`config.mk`:
```
export PLATFORM = asap7
export DESIGN_NAME = pipeline_hazard_controller_flat
export DESIGN_NICKNAME = d
export VERILOG_FILES = /design/src/rtl/pipeline_hazard_controller_pkg.sv /design/src/rtl/pipeline_hazard_controller_if.sv /design/src/rtl/hazard_perf_counters.sv /design/src/rtl/pipeline_hazard_controller.sv /design/src/flat_wrapper.sv
export SDC_FILE = /design/constraint.sdc
export NUM_CORES = 1
export LEC_CHECK = 0
export ABC_AREA = 0
export BUFFER_PORTS_ARGS = -buffer_cell BUFx2_ASAP7_75t_R
export CAP_MARGIN = 20
export CELL_PAD_IN_SITES_DETAIL_PLACEMENT = 1
export CELL_PAD_IN_SITES_GLOBAL_PLACEMENT = 1
export CORE_MARGIN = 1.5
export CORE_UTILIZATION = 39
export CORNER = WC
export CTS_CLUSTER_DIAMETER = 50
export CTS_CLUSTER_SIZE = 20
export DETAILED_ROUTE_END_ITERATION = 8
export PLACE_DENSITY_LB_ADDON = 0.12
export SYNTH_ARGS = -nofsm -noshare
export SYNTH_HDL_FRONTEND = slang
export SYNTH_HIERARCHICAL = 1
export SYNTH_MINIMUM_KEEP_SIZE = 0
export SYNTH_SLANG_ARGS = --single-unit
```
`constraint.sdc`:
```
# times in ps, capacitances in fF
create_clock -name clk -period 460 [get_ports clk]
set_input_delay 23 -clock clk [delete_from_list [all_inputs] [get_ports clk]]
set_output_delay 23 -clock clk [all_outputs]
set_load 0.5 [all_outputs]
```
`src/rtl/pipeline_hazard_controller_pkg.sv`:
```
// pipeline_hazard_controller_pkg: shared hazard FSM state and register-index constants
package pipeline_hazard_controller_pkg;
  typedef enum logic {HZ_RUN, HZ_MEM_WAIT} hz_state_e;
  localparam logic [4:0] REG_X0 = 5'd0;
  localparam int WAIT_W = 16;
endpackage

```
`src/rtl/pipeline_hazard_controller_if.sv`:
```
// pipeline_hazard_controller_if: hazard events from the pipeline and the stage enable/clear controls back
interface pipeline_hazard_controller_if;
  logic [4:0] id_rs1_idx;
  logic [4:0] id_rs2_idx;
  logic       id_uses_rs1;
  logic       id_uses_rs2;
  logic       ex_is_load;
  logic [4:0] ex_wr_reg_idx;
  logic       ex_branch_taken;
  logic       mem_access;
  logic       dmem_ready;
  logic       imem_ready;
  logic       pc_enable;
  logic       if_id_enable;
  logic       if_id_clear;
  logic       id_ex_enable;
  logic       id_ex_clear;
  logic       ex_mem_enable;
  logic       ex_mem_clear;
  logic       mem_wb_enable;
  logic       mem_wb_clear;
  modport master (
    output id_rs1_idx, id_rs2_idx, id_uses_rs1, id_uses_rs2, ex_is_load, ex_wr_reg_idx,
           ex_branch_taken, mem_access, dmem_ready, imem_ready,
    input  pc_enable, if_id_enable, if_id_clear, id_ex_enable, id_ex_clear,
           ex_mem_enable, ex_mem_clear, mem_wb_enable, mem_wb_clear
  );
  modport slave (
    input  id_rs1_idx, id_rs2_idx, id_uses_rs1, id_uses_rs2, ex_is_load, ex_wr_reg_idx,
           ex_branch_taken, mem_access, dmem_ready, imem_ready,
    output pc_enable, if_id_enable, if_id_clear, id_ex_enable, id_ex_clear,
           ex_mem_enable, ex_mem_clear, mem_wb_enable, mem_wb_clear
  );
endinterface

```
`src/rtl/hazard_perf_counters.sv`:
```
// hazard_perf_counters: stall/flush performance counters and the data-memory wait watchdog
module hazard_perf_counters
  import pipeline_hazard_controller_pkg::*;
#(
  parameter int MEM_TIMEOUT = 255,
  parameter int CNT_W       = 32
) (
  input  logic             clk,
  input  logic             rst_n,
  input  logic             stall,
  input  logic             flush,
  input  logic             in_wait,
  input  logic             stay_wait,
  output logic             mem_timeout_err,
  output logic [CNT_W-1:0] stall_cycles,
  output logic [CNT_W-1:0] flush_count
);
  localparam logic [WAIT_W-1:0] LIMIT = WAIT_W'(MEM_TIMEOUT);
  logic [CNT_W-1:0]  stall_q, stall_d, flush_q, flush_d;
  logic [WAIT_W-1:0] wait_q, wait_d, wait_inc;
  logic              err_q, err_d;
  always_comb begin
    wait_inc = &wait_q ? wait_q : wait_q + WAIT_W'(1);
    wait_d   = in_wait & stay_wait ? wait_inc : '0;
    err_d    = err_q | (in_wait & (wait_inc >= LIMIT));
    stall_d  = stall_q + CNT_W'(stall);
    flush_d  = flush_q + CNT_W'(flush);
  end
  always_ff @(posedge clk) begin
    if (!rst_n) begin
      stall_q <= '0;
      flush_q <= '0;
      wait_q  <= '0;
      err_q   <= 1'b0;
    end else begin
      stall_q <= stall_d;
      flush_q <= flush_d;
      wait_q  <= wait_d;
      err_q   <= err_d;
    end
  end
  assign mem_timeout_err = err_q;
  assign stall_cycles    = stall_q;
  assign flush_count     = flush_q;
endmodule

```
`src/rtl/pipeline_hazard_controller.sv`:
```
// pipeline_hazard_controller: stall/flush sequencer driving pipeline register and PC controls
module pipeline_hazard_controller
  import pipeline_hazard_controller_pkg::*;
#(
  parameter int MEM_TIMEOUT = 255,
  parameter int CNT_W       = 32
) (
  input  logic                         clk,
  input  logic                         rst_n,
  pipeline_hazard_controller_if.slave  hz,
  output logic                         mem_timeout_err,
  output logic [CNT_W-1:0]             stall_cycles,
  output logic [CNT_W-1:0]             flush_count
);
  hz_state_e state_q, state_d;
  logic mem_stall, branch, load_use, fetch_wait, rs1_hit, rs2_hit, run;
  always_comb begin
    run        = rst_n;
    mem_stall  = hz.mem_access & !hz.dmem_ready;
    branch     = !mem_stall & hz.ex_branch_taken;
    rs1_hit    = hz.id_uses_rs1 & (hz.id_rs1_idx == hz.ex_wr_reg_idx);
    rs2_hit    = hz.id_uses_rs2 & (hz.id_rs2_idx == hz.ex_wr_reg_idx);
    load_use   = !mem_stall & !hz.ex_branch_taken & hz.ex_is_load &
                 (hz.ex_wr_reg_idx != REG_X0) & (rs1_hit | rs2_hit);
    fetch_wait = !mem_stall & !hz.ex_branch_taken & !load_use & !hz.imem_ready;
    state_d    = state_q == HZ_RUN ? (mem_stall ? HZ_MEM_WAIT : HZ_RUN)
                                   : (hz.dmem_ready ? HZ_RUN : HZ_MEM_WAIT);
    // a memory stall freezes everything up to MEM and bubbles WB so nothing writes back twice
    hz.pc_enable     = run & !mem_stall & !load_use & !fetch_wait;
    hz.if_id_enable  = run & !mem_stall & !load_use;
    hz.if_id_clear   = !run | branch | fetch_wait;
    hz.id_ex_enable  = run & !mem_stall;
    hz.id_ex_clear   = !run | branch | load_use;
    hz.ex_mem_enable = run & !mem_stall;
    hz.ex_mem_clear  = !run;
    hz.mem_wb_enable = run;
    hz.mem_wb_clear  = !run | mem_stall;
  end
  always_ff @(posedge clk) state_q <= !rst_n ? HZ_RUN : state_d;
  hazard_perf_counters #(.MEM_TIMEOUT(MEM_TIMEOUT), .CNT_W(CNT_W)) u_perf (
    .clk            (clk),
    .rst_n          (rst_n),
    .stall          (!hz.pc_enable),
    .flush          (branch),
    .in_wait        (state_q == HZ_MEM_WAIT),
    .stay_wait      (state_d == HZ_MEM_WAIT),
    .mem_timeout_err(mem_timeout_err),
    .stall_cycles   (stall_cycles),
    .flush_count    (flush_count)
  );
endmodule

```
`src/flat_wrapper.sv`:
```
// flat-port wrapper written by rule: the top's interface ports become plain ports
module pipeline_hazard_controller_flat import pipeline_hazard_controller_pkg::*;
#(
  parameter int MEM_TIMEOUT = 255,
  parameter int CNT_W       = 32
)
  (clk, rst_n, mem_timeout_err, stall_cycles, flush_count, hz_id_rs1_idx, hz_id_rs2_idx, hz_id_uses_rs1, hz_id_uses_rs2, hz_ex_is_load, hz_ex_wr_reg_idx, hz_ex_branch_taken, hz_mem_access, hz_dmem_ready, hz_imem_ready, hz_pc_enable, hz_if_id_enable, hz_if_id_clear, hz_id_ex_enable, hz_id_ex_clear, hz_ex_mem_enable, hz_ex_mem_clear, hz_mem_wb_enable, hz_mem_wb_clear);
  pipeline_hazard_controller_if hz_i ();
  input  logic clk;
  input  logic rst_n;
  output logic mem_timeout_err;
  output logic [CNT_W-1:0] stall_cycles;
  output logic [CNT_W-1:0] flush_count;
  input wire logic [$bits(hz_i.id_rs1_idx)-1:0] hz_id_rs1_idx;
  input wire logic [$bits(hz_i.id_rs2_idx)-1:0] hz_id_rs2_idx;
  input wire logic [$bits(hz_i.id_uses_rs1)-1:0] hz_id_uses_rs1;
  input wire logic [$bits(hz_i.id_uses_rs2)-1:0] hz_id_uses_rs2;
  input wire logic [$bits(hz_i.ex_is_load)-1:0] hz_ex_is_load;
  input wire logic [$bits(hz_i.ex_wr_reg_idx)-1:0] hz_ex_wr_reg_idx;
  input wire logic [$bits(hz_i.ex_branch_taken)-1:0] hz_ex_branch_taken;
  input wire logic [$bits(hz_i.mem_access)-1:0] hz_mem_access;
  input wire logic [$bits(hz_i.dmem_ready)-1:0] hz_dmem_ready;
  input wire logic [$bits(hz_i.imem_ready)-1:0] hz_imem_ready;
  output wire logic [$bits(hz_i.pc_enable)-1:0] hz_pc_enable;
  output wire logic [$bits(hz_i.if_id_enable)-1:0] hz_if_id_enable;
  output wire logic [$bits(hz_i.if_id_clear)-1:0] hz_if_id_clear;
  output wire logic [$bits(hz_i.id_ex_enable)-1:0] hz_id_ex_enable;
  output wire logic [$bits(hz_i.id_ex_clear)-1:0] hz_id_ex_clear;
  output wire logic [$bits(hz_i.ex_mem_enable)-1:0] hz_ex_mem_enable;
  output wire logic [$bits(hz_i.ex_mem_clear)-1:0] hz_ex_mem_clear;
  output wire logic [$bits(hz_i.mem_wb_enable)-1:0] hz_mem_wb_enable;
  output wire logic [$bits(hz_i.mem_wb_clear)-1:0] hz_mem_wb_clear;
  assign hz_i.id_rs1_idx = hz_id_rs1_idx;
  assign hz_i.id_rs2_idx = hz_id_rs2_idx;
  assign hz_i.id_uses_rs1 = hz_id_uses_rs1;
  assign hz_i.id_uses_rs2 = hz_id_uses_rs2;
  assign hz_i.ex_is_load = hz_ex_is_load;
  assign hz_i.ex_wr_reg_idx = hz_ex_wr_reg_idx;
  assign hz_i.ex_branch_taken = hz_ex_branch_taken;
  assign hz_i.mem_access = hz_mem_access;
  assign hz_i.dmem_ready = hz_dmem_ready;
  assign hz_i.imem_ready = hz_imem_ready;
  assign hz_pc_enable = hz_i.pc_enable;
  assign hz_if_id_enable = hz_i.if_id_enable;
  assign hz_if_id_clear = hz_i.if_id_clear;
  assign hz_id_ex_enable = hz_i.id_ex_enable;
  assign hz_id_ex_clear = hz_i.id_ex_clear;
  assign hz_ex_mem_enable = hz_i.ex_mem_enable;
  assign hz_ex_mem_clear = hz_i.ex_mem_clear;
  assign hz_mem_wb_enable = hz_i.mem_wb_enable;
  assign hz_mem_wb_clear = hz_i.mem_wb_clear;
  pipeline_hazard_controller #(.MEM_TIMEOUT(MEM_TIMEOUT), .CNT_W(CNT_W)) u_core (.clk(clk), .rst_n(rst_n), .hz(hz_i), .mem_timeout_err(mem_timeout_err), .stall_cycles(stall_cycles), .flush_count(flush_count));
endmodule
```
==> results_dict.tcl, run 1 <==
set metrics [dict create \
    share_of_synthesized_flip_flops_with_an_asynchronous_set_or_reset_pct 0 \
    fin_hold_ws_ps 23.1 \
    post-route-period-util_pct 97.0 \
    routed_wl_um 1430 \
    drive_gt1_share_pct 44.5 \
    areaGrowthSynthToFinish_pct 23.6 \
    number_of_i_o_pins 98 \
    mappedNetlistNets 538 \
    grt_pass1_wl_um 2320 \
    max-vdd-ir-drop_v 0.00144 \
    largest_area_contributor_in_the_synthesized_netlist "DFFHQNx1" \
    antenna-diode-count 0 \
    dieArea_um2 251 \
    first_global_vias 5000 \
    tritoncts_num_sinks 82 \
    criticalPathCategory "flip-flop to flip-flop" \
    fillCellCount 1164 \
    grt_start_max_net_pins 67 \
    gpl.final_weighted_congestion 0.551 \
    postSynthCellCount 514 \
    placeableCoreArea_um2 162 \
    timing.critical_path.required_ps 535 \
    grt_usage_pct 7.05 \
    summed_instance_area_of_the_synthesized_netlist_um2 64.2 \
    skew_ps 7.44 \
    route.m3.wl_um 707 \
    crit_path_cell_trace "OR2x2 -> OR5x1 -> BUFx3 -> OR4x1 -> XNOR2x2 -> AND2x2" \
    clock.fmax_mhz 2240 \
    finalHoldViolCount 0 \
    final_nets 688 \
    synth_flop_cell "DFFHQNx1" \
    final_period_demand_of_the_worst_path_ps 446 \
    cp_max_fo 5 \
    finalSetupViolations 0 \
    clock_tree.root_cell "BUFx4" \
    detailedPlacementHpwl_um 1120 \
    cts_hold_repair.buffers 0 \
    synth_top_area_share_pct 37.2 \
    ys_top_cells_by_area "DFFHQNx1 37%, OR3x1 7.2%, XNOR2x2 6.7%" \
    setup.worst_path.end_class "flip-flop" \
    ys_warn_count 34 \
    run_status "finished clean" \
    initial_core_util_pct 39.5 \
    critPathLaunchType "flip-flop" \
    cts_tree "done" \
    total_leakage_power_nw 1120 \
    pre_cts_ws_ps -75.7 \
    vias 4946 \
    clk_latency_ps 94 \
    via_per_inst 6.48 \
    worstHoldPathType "input port to flip-flop" \
    drt-pass1-iter-count 3 \
    synth_seq_cells 82 \
    ys_seq_area_share_pct 37.2 \
    placement_rows 47 \
    die_h_um 15.8 \
    arrival_ps 521 \
    ctsHtreeMaxLevel 3 \
    max-clock-path-buffers 2 \
    power-per-cell-area_nw_per_um2 4140 \
    average_wire_length_per_cell_after_detail_routing_um 1.87 \
    cpLargestDelayFamily "simple AND/OR/NAND/NOR gates" \
    m4WireLength_um 74 \
    timing_worst_slew_pin_value_ps 158 \
    grt_overflow_total 0 \
    relSlewSlack_pct 50.5 \
    drtIter0Drc 115 \
    ys_types 30 \
    synthesis.area_per_instance_um2 0.125 \
    final.setup.worst_slack_ps 13.7 \
    cts-buffers-inserted 9 \
    cap_violations 0 \
    path_clk_slew_ps 41 \
    route.antenna.remaining_nets 0 \
    die_x_um 15.8 \
    critPathSlowestCell "OR5x1" \
    final-max-slew-violation-count 0 \
    io_buffers 97 \
    grt_setup_unrepaired "no" \
    drc_errors 0 \
    detail_route.wirelength.m2_um 583 \
    critical_path_buf_inv_count 1 \
    largest_stage_delay_on_the_critical_path_ps 94 \
]
==> timing repair <==
action                     in CTS  in global routing
setup endpoints to repair       0                  6
setup buffers                   0                  2
resized for setup               0                  2
==> state kept, by name, indices dropped and copies added, names as in the netlist <==
name / count
u_core/u_perf/flush_count: 32
u_core/u_perf/wait_q: 16
u_core/u_perf/mem_timeout_err: 1
u_core/u_perf/stall_cycles: 32
u_core/state_q: 1
==> placed cells by master (no fill, tap or decap), types with 8 or more instances in the layout <==
master and count:
BUFx2 157, DFFHQNx1 82, INVx1 78, OR3x1 53, AND3x1 35, AND2x2 27, XNOR2x2 27, OAI21x1 27
OR4x1 27, NAND2x1 19, OA21x2 18, OR2x2 14, OR5x1 12, BUFx4 9, AO21x1 9, NOR2x1 8
BUFx3 8, XOR2x2 8
==> metrics by stage <==
stage                     cells  power (mW)  setup TNS, ps  utilization (%)  area (um2)
after CTS                   761       0.331              0             48.8        79.2
after detailed placement    745       0.200          -1342             47.3        76.8
final                       763       0.329              0             48.9        79.4
after global placement      745       0.199          -1189             47.3        76.8
after floorplan             514       0.190           -241                -        64.3
after global routing        763       0.338              0             48.9        79.4
==> final cells by class <==
class | instances | area, um2 | area share, %
multi-input cells | 323 | 34.2 | 43.1
flip-flops and latches | 82 | 23.9 | 30.1
repair buffers | 168 | 12.6 | 15.9
inverters | 80 | 3.53 | 4.44
well taps | 94 | 2.74 | 3.45
clock buffers | 15 | 2.30 | 2.90
clock inverters | 1 | 0.0729 | 0.0918
==> worst min-delay path: stages <==
cell and delay [ps]:
BUFx2 24, BUFx3 29, OA21x2 37, AND2x2 27
==> power by group <==
| part | switching, mW | internal [mW] |
|---|---|---|
| Combinational | 0.0107 | 0.0134 |
| Sequential | 0.000693 | 0.167 |
| Clock | 0.0589 | 0.0772 |
| Total | 0.0703 | 0.257 |
==> per-layer routing <==
layer | GRT usage (%) | part of all wire, % | up-vias
M1 | - | - | 2035
M2 | 15.1 | 41 | 2665
M3 | 14.5 | 50 | 177
M4 | 2.06 | 5.2 | 69
M5 | 2.50 | 4.3 | 0
M6 | 0 | 0 | 0
M7 | 0 | 0 | -
==> worst paths after layout <==
kind | start | to | slack, ps | cells past startpoint
worst max-delay path | u_core/u_perf/flush_count[1] | u_core/u_perf/flush_count[8] | 14 | 6
worst min-delay path | hz_mem_access | u_core/state_q | 23 | 4
worst max register to register | u_core/u_perf/flush_count[1] | u_core/u_perf/flush_count[8] | 14 | 6
worst min register to register | u_core/u_perf/stall_cycles[22] | u_core/u_perf/stall_cycles[22] | 91 | 1
==> synthesized netlist by cell type (all sizes together) (7+ instances only) <==
master,instances
XNOR2,30
OR3,53
OR4,33
OR5,17
NOR2,8
NAND2,19
OAI21,27
OA211,7
OR2,14
AND2,27
AOI21,7
AO21,9
OA21,18
INV,80
DFFHQN,82
XOR2,8
BUF,29
AND3,35
==> kinds of logic after synthesis <==
| kind of cell | share of synthesized area [%] |
|---|---|
| AND/OR/NAND/NOR | 31.3 |
| buffers and inverters | 9.56 |
| flip-flops | 37.2 |
| AO/OA/AOI/OAI | 12.3 |
| XOR/XNOR | 9.56 |
Power figures use the tool's default switching activity.
==> inputs of run 2 (changes only) <==
==> constraint.sdc (replaced) <==
# times in ps, capacitances in fF
create_clock -name clk -period 460 [get_ports clk]
set_input_delay 92 -clock clk [delete_from_list [all_inputs] [get_ports clk]]
set_output_delay 92 -clock clk [all_outputs]
set_load 0.5 [all_outputs]
==> results_dict.tcl, run 2 (synthesis gave the netlist of run 1 again) <==
set metrics [dict create \
    commonest_cells_after_routing_fill_and_taps_aside "149 x BUFx2, 82 x DFFHQNx1, 76 x INVx1" \
    total_leakage_power_nw 1170 \
    number_of_i_o_pins 98 \
    cap_violations 0 \
    die_h_um 15.8 \
    m4_usage_pct 2.08 \
    run_status "complete, but fails checks" \
    relSlewSlack_pct 48.9 \
    drt-pass1-iter-count 3 \
    io_buffers 97 \
    final_nets 695 \
    first_global_vias 4914 \
    timing_worst_slew_pin_value_ps 163 \
    clk_latency_ps 93 \
    route.antenna.remaining_nets 0 \
    path_clk_slew_ps 37 \
    grt-busiest-layer "M2" \
    final-max-slew-violation-count 0 \
    grt_usage_pct 7.09 \
    placement_rows 47 \
    grt_util_m2_pct 15.3 \
    clock.fmax_mhz 2070 \
    drtIter0Drc 67 \
    grt_overflow_total 0 \
    fin_total_pwr_uw 316 \
    drc_errors 0 \
    final_util_pct 50.2 \
    max-vdd-ir-drop_v 0.00145 \
    final.setup.worst_slack_ps -24.1 \
    fillCellCount 1145 \
    cts_tree "done" \
    finalHoldViolCount 0 \
    via_per_inst 6.42 \
    arrival_ps 553 \
    criticalPathCategory "input port to flip-flop" \
    pre_cts_ws_ps -144 \
    layout_commonest_cell "BUFx2" \
    final_period_demand_of_the_worst_path_ps 484 \
    setup.worst_path.end_class "flip-flop" \
    clock_tree.root_cell "BUFx4" \
    globalRoutem3Util_pct 14.4 \
    finalSetupViolations 19 \
    violations "setup timing" \
    fin_tns_setup_ps -168 \
    timing.critical_path.required_ps 529 \
    routed_wl_um 1470 \
    cts-buffers-inserted 9 \
    ctsHtreeMaxLevel 3 \
    areaGrowthSynthToFinish_pct 27.0 \
    cp_max_fo 7 \
    vias 4938 \
    grt_setup_unrepaired "yes" \
    max-clock-path-buffers 2 \
    skew_ps 5.71 \
    critPathLaunchType "input port" \
    power-per-cell-area_nw_per_um2 3880 \
    detailedPlacementHpwl_um 1130 \
    tritoncts_num_sinks 82 \
    grt_start_max_net_pins 65 \
    drive_gt1_share_pct 45.3 \
    average_wire_length_per_cell_after_detail_routing_um 1.91 \
    post-route-period-util_pct 105 \
    antenna-diode-count 0 \
    gpl.final_weighted_congestion 0.548 \
    grt_pass1_wl_um 2310 \
    dieArea_um2 251 \
    placeableCoreArea_um2 162 \
    die_x_um 15.8 \
    initial_core_util_pct 39.5 \
    worstHoldPathType "input port to flip-flop" \
]
[run 2: worst paths after layout]
| check | startpoint | endpoint | slack, ps | cells after the start |
|---|---|---|---|---|
| hold / removal | hz_dmem_ready | u_core/state_q | 85 | 5 |
| setup / recovery | hz_dmem_ready | u_core/u_perf/stall_cycles[22] | -24 | 10 |
| hold reg to reg | u_core/u_perf/stall_cycles[22] | u_core/u_perf/stall_cycles[22] | 95 | 1 |
| setup reg to reg | u_core/u_perf/flush_count[1] | u_core/u_perf/flush_count[8] | 16 | 6 |
[run 2: routing by layer]
metal,wire (um),part of all wire [%],vias to the layer above
M3,709,48,173
M1,-,-,2048
M7,0,0,-
M2,615,42,2644
M6,0,0,0
M4,79,5.4,73
M5,60,4.1,0
[run 2: through the flow]
| stage | cells | instance area [um2] | hold WS, ps |
|---|---|---|---|
| 3_5_place_dp | 749 | 77.3 | 94.1 |
| 6_report | 769 | 81.6 | 85.3 |
| 2_1_floorplan | 514 | 64.6 | 85.3 |
| 4_1_cts | 765 | 80.5 | 78.8 |
| 5_1_grt | 769 | 81.6 | 79.2 |
| 3_3_place_gp | 749 | 77.3 | 92.7 |
[run 2: timing repair]
action / CTS / global route
gates resized for setup: 40 / 14
hold buffers: 0 / 0
pin swaps: 23 / 24
gates cloned: 0 / 0
endpoints found under the setup margin: 27 / 27
setup buffers: 1 / 4
[run 2: critical path, stage by stage]
cell and delay (ps):
BUFx3 22, INVx2 14, AND2x4 28, OR4x2 72
OAI21x1 33, INVx2 17, OR4x1 84, OR5x2 109
OR3x1 58, AOI21x1 21
[run 2: report_power, final]
| part | total (mW) | switching [mW] | internal (mW) |
|---|---|---|---|
| Sequential | 0.168 | 0.000733 | 0.167 |
| Combinational | 0.0296 | 0.0112 | 0.0175 |
| Clock | 0.119 | 0.0551 | 0.0637 |
| Total | 0.316 | 0.0670 | 0.248 |
[run 2: cell type report]
cell class              count  area [um2]  area share (%)
multi-input cells         323        34.3            42.0
well taps                  94        2.74            3.36
clock buffers              15        1.98            2.43
repair buffers            175        15.0            18.4
inverters                  80        3.70            4.54
flip-flops and latches     82        23.9            29.3
==> inputs of run 3 (changes only) <==
Settings changed: ABC_AREA 0 to 1, CORE_UTILIZATION 39 to 40, REMOVE_ABC_BUFFERS from default to 1.
==> results_dict.tcl, run 3 <==
set metrics [dict create \
    fin_total_pwr_uw 320 \
    grt_setup_unrepaired "yes" \
    fillCellCount 1298 \
    grt_start_max_net_pins 45 \
    final_nets 799 \
    number_of_placed_cells_counting_well_taps 850 \
    antenna-diode-count 0 \
    fin_tns_setup_ps -228 \
    synth_most_common_cell "INVx1" \
    via_per_inst 6.01 \
    clock_tree.root_cell "BUFx4" \
    timing_worst_slew_pin_value_ps 151 \
    finalHoldViolCount 0 \
    worstHoldPathType "input port to flip-flop" \
    tritoncts_num_sinks 82 \
    pre_cts_ws_ps -151 \
    post-route-period-util_pct 105 \
    detailedPlacementHpwl_um 1300 \
    drive_gt1_share_pct 42.2 \
    synthesis.area_per_instance_um2 0.122 \
    final_util_pct 51.8 \
    relSlewSlack_pct 52.8 \
    hp-start "hz_dmem_ready" \
    clock.fmax_mhz 2070 \
    cts_tree "done" \
    max-vdd-ir-drop_v 0.00131 \
    summed_instance_area_of_the_synthesized_netlist_um2 73.5 \
    worstHoldEndpoint "u_core/state_q" \
    ys_types 32 \
    ys_seq_area_share_pct 32.5 \
    r2r_start "u_core/u_perf/wait_q[2]" \
    drc_errors 0 \
    routed_wl_um 1580 \
    layout_commonest_cell "BUFx2" \
    share_of_synthesized_flip_flops_with_an_asynchronous_set_or_reset_pct 0 \
    cts-buffers-inserted 9 \
    final_period_demand_of_the_worst_path_ps 484 \
    placement_rows 49 \
    reg2reg_setup_slack_ps 28 \
    areaGrowthSynthToFinish_pct 25.9 \
    finalSetupViolations 21 \
    clk_latency_ps 96 \
    run_status "complete, but fails checks" \
    cap_violations 0 \
    setup.worst_path.end_class "flip-flop" \
    m4WireLength_um 110 \
    average_wire_length_per_cell_after_detail_routing_um 1.80 \
    route.antenna.remaining_nets 0 \
    die_h_um 16.6 \
    commonest_cells_after_routing_fill_and_taps_aside "141 x BUFx2, 98 x INVx1, 82 x DFFHQNx1" \
    final-max-slew-violation-count 0 \
    ys_top_cells_by_area "DFFHQNx1 33%, NOR2x1 7.5%, AND3x1 6.4%" \
    first_global_vias 5492 \
    power-per-cell-area_nw_per_um2 3450 \
    timing.critical_path.required_ps 533 \
    layout.cell_area.non_filler_um2 92.6 \
    synth_flop_cell "DFFHQNx1" \
    cts_hold_repair.buffers 0 \
    commonest_cells_post_synth "103 x INVx1, 82 x DFFHQNx1, 63 x NOR2x1, 54 x AND3x1, 44 x NAND2x1" \
    total_leakage_power_nw 1260 \
    route.m3.wl_um 767 \
    placement_cell_area_um2 87.6 \
    placeableCoreArea_um2 179 \
    io_buffers 97 \
    skew_ps 9.40 \
    final.setup.worst_slack_ps -23.5 \
    postSynthCellCount 601 \
    gpl.final_weighted_congestion 0.551 \
    drtIter0Drc 36 \
    path_clk_slew_ps 37 \
    initial_core_util_pct 41.2 \
    max-clock-path-buffers 2 \
    dieArea_um2 274 \
    number_of_i_o_pins 98 \
    synth_seq_cells 82 \
    vias 5274 \
    cp_max_fo 5 \
    critPathLaunchType "input port" \
    ys_warn_count 34 \
    r2r_cells 10 \
    drt-pass1-iter-count 4 \
    die_x_um 16.6 \
    largest_area_contributor_in_the_synthesized_netlist "DFFHQNx1" \
    criticalPathCategory "input port to flip-flop" \
    grt_pass1_wl_um 2590 \
    arrival_ps 556 \
    detail_route.wirelength.m2_um 657 \
    synth_top_area_share_pct 32.5 \
    hold_depth 5 \
    violations "setup timing" \
    grt_overflow_total 0 \
    ctsHtreeMaxLevel 3 \
    fin_hold_ws_ps 82.8 \
    worst_r2r_endpoint "u_core/u_perf/mem_timeout_err" \
    grt_usage_pct 7.08 \
    final_standard_cell_count_with_taps_included_and_fillers_excluded 878 \
]
-- run 3: logic make-up after synthesis --
kind of cell | after synthesis | synth area share, %
AND/OR/NAND/NOR | 259 | 37.2
buffers and inverters | 132 | 8.98
AO/OA/AOI/OAI | 96 | 14.3
flip-flops | 82 | 32.5
XOR/XNOR | 32 | 7.04
-- run 3: where the power goes --
group / leakage (nW) / total, mW / switching, mW / internal [mW]
logic: 1020 / 0.0373 / 0.0175 / 0.0188
registers: 207 / 0.168 / 0.00101 / 0.166
clock network: 34.1 / 0.115 / 0.0575 / 0.0571
total: 1260 / 0.320 / 0.0760 / 0.242
-- run 3: worst max-delay path by stage --
stage / to / slack, ps / start / cells past startpoint
after floorplan: u_core/u_perf/stall_cycles[22] / -109 / hz_id_rs1_idx[0] / 14
after global placement: u_core/u_perf/stall_cycles[18] / -144 / hz_ex_wr_reg_idx[0] / 15
after detailed placement: u_core/u_perf/stall_cycles[18] / -151 / hz_ex_wr_reg_idx[0] / 15
after CTS: u_core/u_perf/stall_cycles[24] / -26 / hz_ex_wr_reg_idx[3] / 16
after global routing: u_core/u_perf/stall_cycles[30] / -37 / hz_ex_wr_reg_idx[3] / 17
final: u_core/u_perf/stall_cycles[14] / -24 / hz_id_rs2_idx[4] / 17
-- run 3: area by class of cell --
class | count | area, um2 | share of cell area (%)
well taps | 98 | 2.86 | 3.09
clock inverters | 3 | 0.219 | 0.236
multi-input cells | 387 | 43.7 | 47.2
clock buffers | 13 | 1.71 | 1.84
repair buffers | 173 | 14.4 | 15.5
flip-flops and latches | 82 | 23.9 | 25.8
inverters | 122 | 5.85 | 6.32
-- run 3: worst max-delay path, cell delays in order --
cell     delay (ps)
BUFx3            22
XOR2x2           51
NOR2x2           22
NAND2x2          21
NOR2x2           17
OAI21x1          25
NAND3x1          24
INVx2            22
NOR2x2           22
INVx3            23
NOR2x2           25
NAND3x2          33
NOR3x2           38
BUFx2            42
INVx2            12
OA21x2           30
OA21x2           31
-- run 3: routing by layer --
| layer | GRT usage, % | vias up |
|---|---|---|
| M1 | - | 2231 |
| M2 | 15.0 | 2818 |
| M6 | 0 | 0 |
| M7 | 0 | - |
| M5 | 2.06 | 2 |
| M3 | 14.4 | 166 |
| M4 | 2.86 | 57 |
-- run 3: what timing repair did --
action	in CTS	in global routing
endpoints found under the hold margin	0	0
endpoints found under the setup margin	23	26
pin swaps	32	36
setup buffers	8	6
gates resized for setup	47	14
